[config.mk]
export PLATFORM = asap7
export DESIGN_NAME = trivium_ctrl
export DESIGN_NICKNAME = d
export VERILOG_FILES = /design/src/rtl/trivium_pkg.sv /design/src/rtl/trivium_core.sv /design/src/rtl/trivium_ctrl.sv
export SDC_FILE = /design/constraint.sdc
export NUM_CORES = 1
export LEC_CHECK = 0
export BUFFER_PORTS_ARGS = -buffer_cell BUFx2_ASAP7_75t_R
export CORE_MARGIN = 0.5
export CORE_UTILIZATION = 43
export CORNER = TC
export DETAILED_ROUTE_END_ITERATION = 10
export GPL_ROUTABILITY_DRIVEN = 0
export GPL_TIMING_DRIVEN = 0
export PLACE_DENSITY_LB_ADDON = 0.15
export SETUP_SLACK_MARGIN = 10.0
export SYNTH_ARGS = -nofsm -noshare
export SYNTH_HDL_FRONTEND = slang
export SYNTH_SLANG_ARGS = --single-unit
[constraint.sdc]
# times in ps, capacitances in fF
create_clock -name clk -period 330 [get_ports clk]
set_clock_uncertainty 20 [all_clocks]
set_input_delay 16.5 -clock clk [delete_from_list [all_inputs] [get_ports clk]]
set_output_delay 16.5 -clock clk [all_outputs]
set_load 1 [all_outputs]
[src/rtl/trivium_pkg.sv]
// Shared constants and types for the Trivium keystream sequencer and its state datapath.
// Tap indices follow the 0-based Trivium numbering, where index i lives in state bit 287-i.
package trivium_pkg;

    localparam int KEY_W   = 80;
    localparam int IV_W    = 80;
    localparam int STATE_W = 288;

    // Where key, iv and the constant ones sit in the state register after a load
    localparam int KEY_MSB = 287;
    localparam int KEY_LSB = 208;
    localparam int IV_MSB  = 194;
    localparam int IV_LSB  = 115;

    localparam int T1_A     = 65;
    localparam int T1_B     = 92;
    localparam int T1_AND_A = 90;
    localparam int T1_AND_B = 91;
    localparam int T1_FB    = 170;

    localparam int T2_A     = 161;
    localparam int T2_B     = 176;
    localparam int T2_AND_A = 174;
    localparam int T2_AND_B = 175;
    localparam int T2_FB    = 263;

    localparam int T3_A     = 242;
    localparam int T3_B     = 287;
    localparam int T3_AND_A = 285;
    localparam int T3_AND_B = 286;
    localparam int T3_FB    = 68;

    typedef enum logic [1:0] {
        IDLE = 2'd0,
        LOAD = 2'd1,
        WARM = 2'd2,
        GEN  = 2'd3
    } ctrl_state_e;

    function automatic int sbit(input int idx);
        return STATE_W - 1 - idx;
    endfunction

endpackage

[src/rtl/trivium_core.sv]
// 288-bit Trivium state register with load and single-step update.
// core_ks is the keystream bit that the next step will produce.
module trivium_core
    import trivium_pkg::*;
(
    input  logic             clk,
    input  logic             rst,
    input  logic             core_load,
    input  logic             core_step,
    input  logic [KEY_W-1:0] key,
    input  logic [IV_W-1:0]  iv,
    output logic             core_ks
);

    logic [STATE_W-1:0] state_q;
    logic [STATE_W-1:0] state_d;

    logic t1_lin;
    logic t2_lin;
    logic t3_lin;
    logic t1_fb;
    logic t2_fb;
    logic t3_fb;

    always_comb begin
        t1_lin = state_q[sbit(T1_A)] ^ state_q[sbit(T1_B)];
        t2_lin = state_q[sbit(T2_A)] ^ state_q[sbit(T2_B)];
        t3_lin = state_q[sbit(T3_A)] ^ state_q[sbit(T3_B)];
        t1_fb  = t1_lin ^ (state_q[sbit(T1_AND_A)] & state_q[sbit(T1_AND_B)])
                        ^ state_q[sbit(T1_FB)];
        t2_fb  = t2_lin ^ (state_q[sbit(T2_AND_A)] & state_q[sbit(T2_AND_B)])
                        ^ state_q[sbit(T2_FB)];
        t3_fb  = t3_lin ^ (state_q[sbit(T3_AND_A)] & state_q[sbit(T3_AND_B)])
                        ^ state_q[sbit(T3_FB)];
    end

    assign core_ks = t1_lin ^ t2_lin ^ t3_lin;

    // Three shift segments (93/84/111 bits), each fed by the previous segment's feedback
    always_comb begin
        state_d = state_q;
        if (core_load) begin
            state_d                  = '0;
            state_d[KEY_MSB:KEY_LSB] = key;
            state_d[IV_MSB:IV_LSB]   = iv;
            state_d[2:0]             = 3'b111;
        end else if (core_step) begin
            state_d = {t3_fb, state_q[287:196],
                       t1_fb, state_q[194:112],
                       t2_fb, state_q[110:1]};
        end
    end

    always_ff @(posedge clk) begin
        if (rst) begin
            state_q <= '0;
        end else begin
            state_q <= state_d;
        end
    end

endmodule

[src/rtl/trivium_ctrl.sv]
// Trivium sequencer: key/iv load, warm-up count, keystream word packing and
// valid/ready output with backpressure that stalls the core instead of dropping bits.
module trivium_ctrl
    import trivium_pkg::*;
#(
    parameter int WARMUP_CYCLES = 1152,
    parameter int OUT_W         = 8,
    parameter int CNT_W         = 11
) (
    input  logic             clk,
    input  logic             rst,
    input  logic             start,
    input  logic [KEY_W-1:0] key,
    input  logic [IV_W-1:0]  iv,
    output logic             busy,
    output logic             warm_done,
    output logic             ks_valid,
    input  logic             ks_ready,
    output logic [OUT_W-1:0] ks_data
);

    localparam int BIT_CW = (OUT_W > 1) ? $clog2(OUT_W) : 1;
    localparam logic [CNT_W-1:0]  WARM_LAST = CNT_W'(WARMUP_CYCLES - 1);
    localparam logic [BIT_CW-1:0] BIT_LAST  = BIT_CW'(OUT_W - 1);

    ctrl_state_e state_q;
    ctrl_state_e state_d;

    logic [CNT_W-1:0]  warm_cnt_q;
    logic [CNT_W-1:0]  warm_cnt_d;
    logic [BIT_CW-1:0] bit_cnt_q;
    logic [BIT_CW-1:0] bit_cnt_d;
    logic [OUT_W-1:0]  collector_q;
    logic [OUT_W-1:0]  collector_d;
    logic [OUT_W-1:0]  ks_data_q;
    logic [OUT_W-1:0]  ks_data_d;
    logic              ks_valid_q;
    logic              ks_valid_d;
    logic [KEY_W-1:0]  key_q;
    logic [KEY_W-1:0]  key_d;
    logic [IV_W-1:0]   iv_q;
    logic [IV_W-1:0]   iv_d;

    logic              core_load;
    logic              core_step;
    logic              core_ks;
    logic              stall;
    logic [OUT_W-1:0]  full_word;

    trivium_core u_core (
        .clk       (clk),
        .rst       (rst),
        .core_load (core_load),
        .core_step (core_step),
        .key       (key_q),
        .iv        (iv_q),
        .core_ks   (core_ks)
    );

    always_ff @(posedge clk) begin
        if (rst) begin
            state_q <= IDLE;
        end else begin
            state_q <= state_d;
        end
    end

    // A start request wins over everything else and always restarts from LOAD
    always_comb begin
        state_d = state_q;
        if (start) begin
            state_d = LOAD;
        end else begin
            case (state_q)
                IDLE:    state_d = IDLE;
                LOAD:    state_d = WARM;
                WARM:    if (warm_cnt_q == WARM_LAST) state_d = GEN;
                GEN:     state_d = GEN;
                default: state_d = IDLE;
            endcase
        end
    end

    // Stall only when the last bit of a word is due but the previous word is still unaccepted
    always_comb begin
        busy      = 1'b0;
        warm_done = 1'b0;
        core_load = 1'b0;
        core_step = 1'b0;
        stall     = (bit_cnt_q == BIT_LAST) && ks_valid_q && !ks_ready;
        case (state_q)
            LOAD: begin
                busy      = 1'b1;
                core_load = 1'b1;
            end
            WARM: begin
                busy      = 1'b1;
                core_step = !start;
            end
            GEN: begin
                warm_done = 1'b1;
                core_step = !start && !stall;
            end
            default: ;
        endcase
    end

    always_comb begin
        full_word            = collector_q;
        full_word[OUT_W-1]   = core_ks;
    end

    always_comb begin
        warm_cnt_d  = warm_cnt_q;
        bit_cnt_d   = bit_cnt_q;
        collector_d = collector_q;
        ks_data_d   = ks_data_q;
        ks_valid_d  = ks_valid_q;
        key_d       = key_q;
        iv_d        = iv_q;
        if (start) begin
            key_d       = key;
            iv_d        = iv;
            warm_cnt_d  = '0;
            bit_cnt_d   = '0;
            collector_d = '0;
            ks_valid_d  = 1'b0;
        end else begin
            case (state_q)
                LOAD: warm_cnt_d = '0;
                WARM: begin
                    if (warm_cnt_q == WARM_LAST) begin
                        warm_cnt_d = '0;
                    end else begin
                        warm_cnt_d = warm_cnt_q + 1'b1;
                    end
                end
                GEN: begin
                    if (ks_valid_q && ks_ready) begin
                        ks_valid_d = 1'b0;
                    end
                    if (core_step) begin
                        collector_d[bit_cnt_q] = core_ks;
                        if (bit_cnt_q == BIT_LAST) begin
                            ks_data_d  = full_word;
                            ks_valid_d = 1'b1;
                            bit_cnt_d  = '0;
                        end else begin
                            bit_cnt_d = bit_cnt_q + 1'b1;
                        end
                    end
                end
                default: ;
            endcase
        end
    end

    always_ff @(posedge clk) begin
        if (rst) begin
            warm_cnt_q  <= '0;
            bit_cnt_q   <= '0;
            collector_q <= '0;
            ks_data_q   <= '0;
            ks_valid_q  <= 1'b0;
            key_q       <= '0;
            iv_q        <= '0;
        end else begin
            warm_cnt_q  <= warm_cnt_d;
            bit_cnt_q   <= bit_cnt_d;
            collector_q <= collector_d;
            ks_data_q   <= ks_data_d;
            ks_valid_q  <= ks_valid_d;
            key_q       <= key_d;
            iv_q        <= iv_d;
        end
    end

    assign ks_valid = ks_valid_q;
    assign ks_data  = ks_data_q;

endmodule

==> results of run 1 <==
[sequential cells by signal, indices dropped and copies added, names as in the netlist, 2 cells and up]
register / cells
warm_cnt_q: 11
state_q: 2
u_core.state_q: 288
key_q: 80
ks_data: 8
iv_q: 80
bit_cnt_q: 3
collector_q: 7
[metal layers]
layer	vias to the layer above	track usage
M1	8622	-
M2	11481	0.2226
M3	1020	0.1844
M4	158	0.02043
M5	0	0.01509
M6	0	0
M7	-	0
[cell type report]
type | count | area [um2]
plain buffers | 158 | 13.19
inverters | 255 | 11.17
clock inverters | 5 | 0.9623
repair buffers | 996 | 72.78
multi-input cells | 1034 | 111.1
fillers | 3063 | 266.1
clock buffers | 45 | 11.17
well taps | 233 | 6.794
flip-flops and latches | 480 | 140.0
[worst max path at each step]
stage,start,endpoint,slack [ps]
finish,bit_cnt_q[2]$_SDFFE_PP0P_,u_core.state_q[165]$_SDFFE_PP0P_,15
global route,bit_cnt_q[0]$_SDFFE_PP0P_,u_core.state_q[145]$_SDFFE_PP0P_,8
CTS,bit_cnt_q[2]$_SDFFE_PP0P_,u_core.state_q[111]$_SDFFE_PP0P_,6
global placement,bit_cnt_q[1]$_SDFFE_PP0P_,u_core.state_q[266]$_SDFFE_PP0P_,-10
floorplan,state_q[1]$_SDFFE_PP0P_,ks_data[6]$_SDFFE_PP0P_,38
detailed placement,bit_cnt_q[1]$_SDFFE_PP0P_,u_core.state_q[187]$_SDFFE_PP0P_,-13
[cell families after synthesis]
family	after synthesis
and+or+nand+nor	529
AOI/OAI and AO/OA	493
DFF	480
buffers and inverters	414
xor gates and xnor gates	12
[what timing repair did]
action | CTS | global route
setup buffers | 3 | 5
resized for setup | 12 | 25
pin swaps | 1 | 2
endpoints found under the setup margin | 158 | 180
hold endpoints to repair | 194 | 183
hold buffers | 480 | 336
[cell usage after synthesis, types with 2 or more instances]
cell type / count
OR2x2: 4
XNOR2x2: 10
OAI22x1: 2
OR5x1: 4
AOI211x1: 5
AO211x2: 2
DFFHQNx1: 480
BUFx2: 125
XOR2x2: 2
OR3x1: 11
BUFx3: 30
NOR2x1: 173
OA211x2: 304
AOI21x1: 2
AND3x1: 15
INVx1: 255
AND2x2: 4
BUFx6f: 2
OR4x1: 9
OA21x2: 10
AO221x1: 158
AO21x1: 8
NAND2x1: 305
[report_power, final]
group	switching (mW)	leakage (nW)	internal, mW
Sequential	0.0462	107	1.80
Clock	0.616	17.9	0.712
Combinational	0.185	205	0.263
[cells in the final DEF, fill, tap and decap left out, drive strengths merged, types with 10 or more instances in the layout]
cell type	count
NOR2	173
XNOR2	10
INV	258
AO221	158
NAND2	305
OA211	304
BUF	1199
DFFHQN	480
OR3	11
AND3	15
OA21	10
[worst max-delay path, cell delays in order, from the launching register on]
cell and delay [ps]:
DFFHQNx1 54, BUFx6f 22, OR3x1 40, OA21x2 30, BUFx6f 21, AND2x4 25
BUFx3 24, BUFx2 30, AO221x1 35
[stage by stage]
step | cell area (um2) | utilization | std cells
after floorplan | 274.6 | - | 1928
after global routing | 367.1 | 0.5798 | 3206
after global placement | 293.9 | 0.4641 | 2333
after detailed placement | 293.9 | 0.4641 | 2333
after CTS | 341.5 | 0.5393 | 2865
final | 367.1 | 0.5798 | 3206
==> flow_summary.toml, run 1 <==
[yosys]
ys_seq_elements = 480
yosys_warnings = 1
netlist_area_um2 = 274.6
ys.flop_type = "DFFHQNx1"
synth_simple_gate_area_frac = 0.1701
yosys.area_share.adder = 0
synthCells = 1928
async_reset_ff_frac = 0
synth.net_count = 2092
yosysTopAreaCellShare = 0.5098
synth_comb_area_leader = "compound AO/OA/AOI/OAI gates"
synthXorXnorAreaFrac = 0.007009
yosysSeqAreaShare = 0.5098
yosys.area.top_type = "DFFHQNx1"
synthTopCellsByArea = "DFFHQNx1, OA211x2, NAND2x1"
netlist-cell-type-count = 31
synth_compound_area_frac = 0.2273
avgSynthCellArea_um2 = 0.1424

[timing]
setup_tns_ps = 0
worst_pin_slew_ps = 77.67
finalCriticalPeriod_ps = 314.6
hold_slack_ps = 5.235
rsz0062_at_grt = "true"
setup_viol = 0
maxSlewViolCount = 0
maxSlewHeadroom = 0.7573
timing.final.crit_share = 0.9532
worst_slack_ps = 15.44
timing.fmax_mhz = 3179
hold_viol = 0

[floorplanning]
chipHeight_um = 26.27
ioPinCount = 175
fp-row-count = 93
die_width_um = 26.27
core_area_um2 = 633.2
dieArea_um2 = 690.1
start_util = 0.4336

[detailed_routing]
ant_nets = 0
routed-wl-m4_um = 382
detail_route.vias_per_cell = 6.638
drt-wirelength-per-cell_um = 1.877
wirelength_mm = 6.017
vias = 21281
top_layer = "M5"
wl_m3_mm = 3.038
drt_iter0_drc = 615
firstDrtPassIters = 4
wl_m2_mm = 2.434
drc_errors = 0

[power_and_ir_drop]
p_per_area_nw_per_um2 = 9869
vdd_drop_max_uv = 4361
power_leakage_nw = 329.8
p_total_mw = 3.623

[global_route]
grt_pass1_wl_mm = 8.604
grt_max_degree = 24
track_usage = 0.09089
grt_pass1_vias = 18483
gr-total-overflow = 0

[run]
drv_cap = 0

[min_path]
min_path_cells = 7
hold_path.class = "primary input to flip-flop"
min_to = "u_core.state_q[0]$_SDFFE_PP0P_"
hp-start = "rst"

[setup_path]
end_kind = "flip-flop"
arrival_ps = 387
crit_type = "flip-flop to flip-flop"
cp_max_fo = 10
worstPathRequired_ps = 403
reg2reg_depth = 8
crit-reg2reg-launch = "bit_cnt_q[2]$_SDFFE_PP0P_"
reg2reg_slack_ps = 15
critPathLaunchType = "flip-flop"
rr_endpoint = "u_core.state_q[165]$_SDFFE_PP0P_"

[run_status]
outcome = "finished, final reports clean"

[clocking]
cts_buffers = 27
clkSinkCount = 480
htreeDepth = 1
clkLatencyLatePin_ps = 101
clockBufferDepth = 3
cts.root.buffer_cell = "BUFx8"
cts_tree = "built"
clk_pin_slew_ps = 18

[placement]
dpl.hpwl_mm = 3.501
post-place-ws_ps = -13.00
port_buffers = 172

[cells_and_area]
layout-drive-gt1-share = 0.5190
syn_to_final_growth_pct = 33.71
diodes = 0
final_nets = 3116
Power figures use the tool's default switching activity.
==> run 2: changes to the inputs <==
--- a/config.mk
+++ b/config.mk
@@ -5,6 +5,7 @@
 export SDC_FILE = /design/constraint.sdc
 export NUM_CORES = 1
 export LEC_CHECK = 0
+export ABC_AREA = 1
 export BUFFER_PORTS_ARGS = -buffer_cell BUFx2_ASAP7_75t_R
 export CORE_MARGIN = 0.5
 export CORE_UTILIZATION = 43
==> run 2 against run 1 <==
Wire length is 13% higher. Worst hold slack lost 2.7 ps. Die area rose by 8.6%. Synthesized cell count grew 14%. Register-to-register slack got worse by 2 ps. Via count increased by 9.4%. Critical path type unchanged. Critical endpoint is now u_core.state_q[50]$_SDFFE_PP0P_. Largest cell class unchanged.
==> flow_summary.toml, run 2 <==
[yosys]
avgSynthCellArea_um2 = 0.1359
netlist_area_um2 = 299.0
async_reset_ff_frac = 0
ys_seq_elements = 480
yosysTopAreaCellShare = 0.4681
yosysSeqAreaShare = 0.4681
netlist-cell-type-count = 30
ys.flop_type = "DFFHQNx1"
synthTopCellsByCount = "DFFHQNx1, INVx1, OA21x2, AOI21x1, NAND2x1"
synthCells = 2200
yosys.area.top_type = "DFFHQNx1"
yosys_warnings = 1
synth.net_count = 2364
synth_most_common_cell = "DFFHQNx1"
synthTopCellsByArea = "DFFHQNx1, AOI21x1, OA21x2"

[timing]
setup_tns_ps = 0
finalCriticalPeriod_ps = 316.5
maxSlewHeadroom = 0.6538
timing.final.crit_share = 0.9592
timing.fmax_mhz = 3159
worst_pin_slew_ps = 110.8
setup_viol = 0
maxSlewViolCount = 0
rsz0062_at_grt = "true"
hold_viol = 0
hold_slack_ps = 2.504

[floorplanning]
chipHeight_um = 27.37
dieArea_um2 = 749.1
ioPinCount = 175
fp-row-count = 97
start_util = 0.4341
core_area_um2 = 688.7
die_width_um = 27.37

[detailed_routing]
wl_m2_mm = 2.804
ant_nets = 0
drt-wirelength-per-cell_um = 1.885
wirelength_mm = 6.829
firstDrtPassIters = 4
drt_iter0_drc = 311
drc_errors = 0
wl_m3_mm = 3.508
routed-wl-m4_um = 352
detail_route.vias_per_cell = 6.425
vias = 23278

[clocking]
htreeDepth = 1
cts.root.buffer_cell = "BUFx8"
clkSinkCount = 480
cts_tree = "built"
clk_pin_slew_ps = 20
clkLatencyLatePin_ps = 103
clockBufferDepth = 3
cts_buffers = 28

[setup_path]
crit_type = "flip-flop to flip-flop"
critPathLaunchType = "flip-flop"
worstPathRequired_ps = 392
cp_max_fo = 11
reg2reg_slack_ps = 13
rr_endpoint = "u_core.state_q[50]$_SDFFE_PP0P_"
arrival_ps = 379
end_kind = "flip-flop"
crit-reg2reg-launch = "state_q[0]$_SDFFE_PP0P_"
reg2reg_depth = 11

[placement]
dpl.hpwl_mm = 3.948
port_buffers = 173
place_area_um2 = 318.7

[power_and_ir_drop]
p_switching_mw = 0.9524
p_per_area_nw_per_um2 = 9318
switching_share = 0.2510
p_total_mw = 3.794
pwr-share-seq = 0.483
clockPowerShare = 0.343
power_leakage_nw = 380.3
pwr-share-comb = 0.174
internal-power_mw = 2.841
vdd_drop_max_uv = 5151

[cells_and_area]
largest_reg_flops = 288
largestRegisters = "u_core.state_q (288), iv_q (80), key_q (80)"
final_common_cell = "BUFx2"
largest_register = "u_core.state_q"
fin_area_um2 = 407.2
syn_to_final_growth_pct = 36.19
final_nets = 3524
finish.utilization = 0.5912
layout-drive-gt1-share = 0.5098
final_cell_mix = "BUFx2, DFFHQNx1, INVx1"
diodes = 0

[run_status]
outcome = "finished, final reports clean"

[min_path]
min_to = "key_q[78]$_SDFFE_PP0P_"
hold_path.class = "primary input to flip-flop"
hp-start = "key[78]"
min_path_cells = 7

[global_route]
grt_pass1_wl_mm = 9.765
track_usage = 0.09569
gr-total-overflow = 0
grt_pass1_vias = 20472
grt_max_degree = 23

[run]
drv_cap = 0
[run 2: cell types whose count changed after synthesis, moves of 128 or more]
cell / change
NAND2x1: -131
AOI21x1: +300
AOI22x1: +160
AO221x1: -158
NOR2x1: -148
AO21x1: +128
OA21x2: +322
OA211x2: -303
[run 2: power groups by stage]
| stage | clock network, mW | logic, mW | registers (mW) |
|---|---|---|---|
| floorplan | 0 | 0.348 | 1.89 |
| global placement | 0 | 0.426 | 1.89 |
| detailed placement | 0 | 0.429 | 1.89 |
| CTS | 1.32 | 0.549 | 1.84 |
| global route | 1.36 | 0.688 | 1.83 |
| finish | 1.30 | 0.659 | 1.83 |
[run 2: worst max-delay path by stage]
stage                                        from                               end
after floorplan           state_q[1]$_SDFFE_PP0P_  u_core.state_q[110]$_SDFFE_PP0P_
after global placement                      start            key_q[21]$_SDFFE_PP0P_
after detailed placement                    start             key_q[8]$_SDFFE_PP0P_
after CTS                 state_q[1]$_SDFFE_PP0P_                              busy
after global routing      state_q[0]$_SDFFE_PP0P_   u_core.state_q[50]$_SDFFE_PP0P_
final                     state_q[0]$_SDFFE_PP0P_   u_core.state_q[50]$_SDFFE_PP0P_
[run 2: per-stage QoR]
step	worst slack, ps	std cells
after floorplan	44.50	2200
after global placement	-7.131	2616
after detailed placement	-3.808	2616
after CTS	4.996	3207
after global routing	4.753	3623
final	13.47	3623
[run 2: kinds of logic (layout without fill, tap and decap cells)]
logic type,count (synthesis),count (layout),synth area share
AO/OA/AOI/OAI,950,950,0.3582
XOR/XNOR,11,11,0.005900
buffers and inverters,521,1701,0.09675
flip-flops,480,480,0.4681
AND/OR/NAND/NOR,238,238,0.07100
[run 2: routing by layer]
layer,share of wire,GRT usage
M6,0,0
M4,0.052,0.01419
M3,0.51,0.1979
M2,0.41,0.2373
M7,0,0
M5,0.024,0.01532
[run 2: repair_timing]
| action | CTS | global route |
|---|---|---|
| gates cloned | 0 | 7 |
| endpoints found under the setup margin | 131 | 251 |
| pin swaps | 3 | 4 |
| hold endpoints to repair | 248 | 145 |
| hold buffers | 537 | 403 |
| resized for setup | 35 | 121 |
| setup buffers | 4 | 6 |
[run 2: final cells by class]
| class | instances | area, um2 |
|---|---|---|
| fillers | 3272 | 281.6 |
| flip-flops and latches | 480 | 140.0 |
| multi-input cells | 1199 | 130.2 |
| repair buffers | 1130 | 83.59 |
| plain buffers | 169 | 19.25 |
| inverters | 352 | 15.53 |
| clock buffers | 44 | 10.76 |
| well taps | 243 | 7.086 |
| clock inverters | 6 | 0.7727 |
[run 2: critical path: stages, from the launching register on]
cell	delay, ps
DFFHQNx1	55
INVx2	17
BUFx6f	20
BUFx6f	17
NAND2x1	10
OAI21x1	21
BUFx6f	23
INVx2	10
BUFx10	30
BUFx12f	28
BUFx12f	23
AOI21x1	13
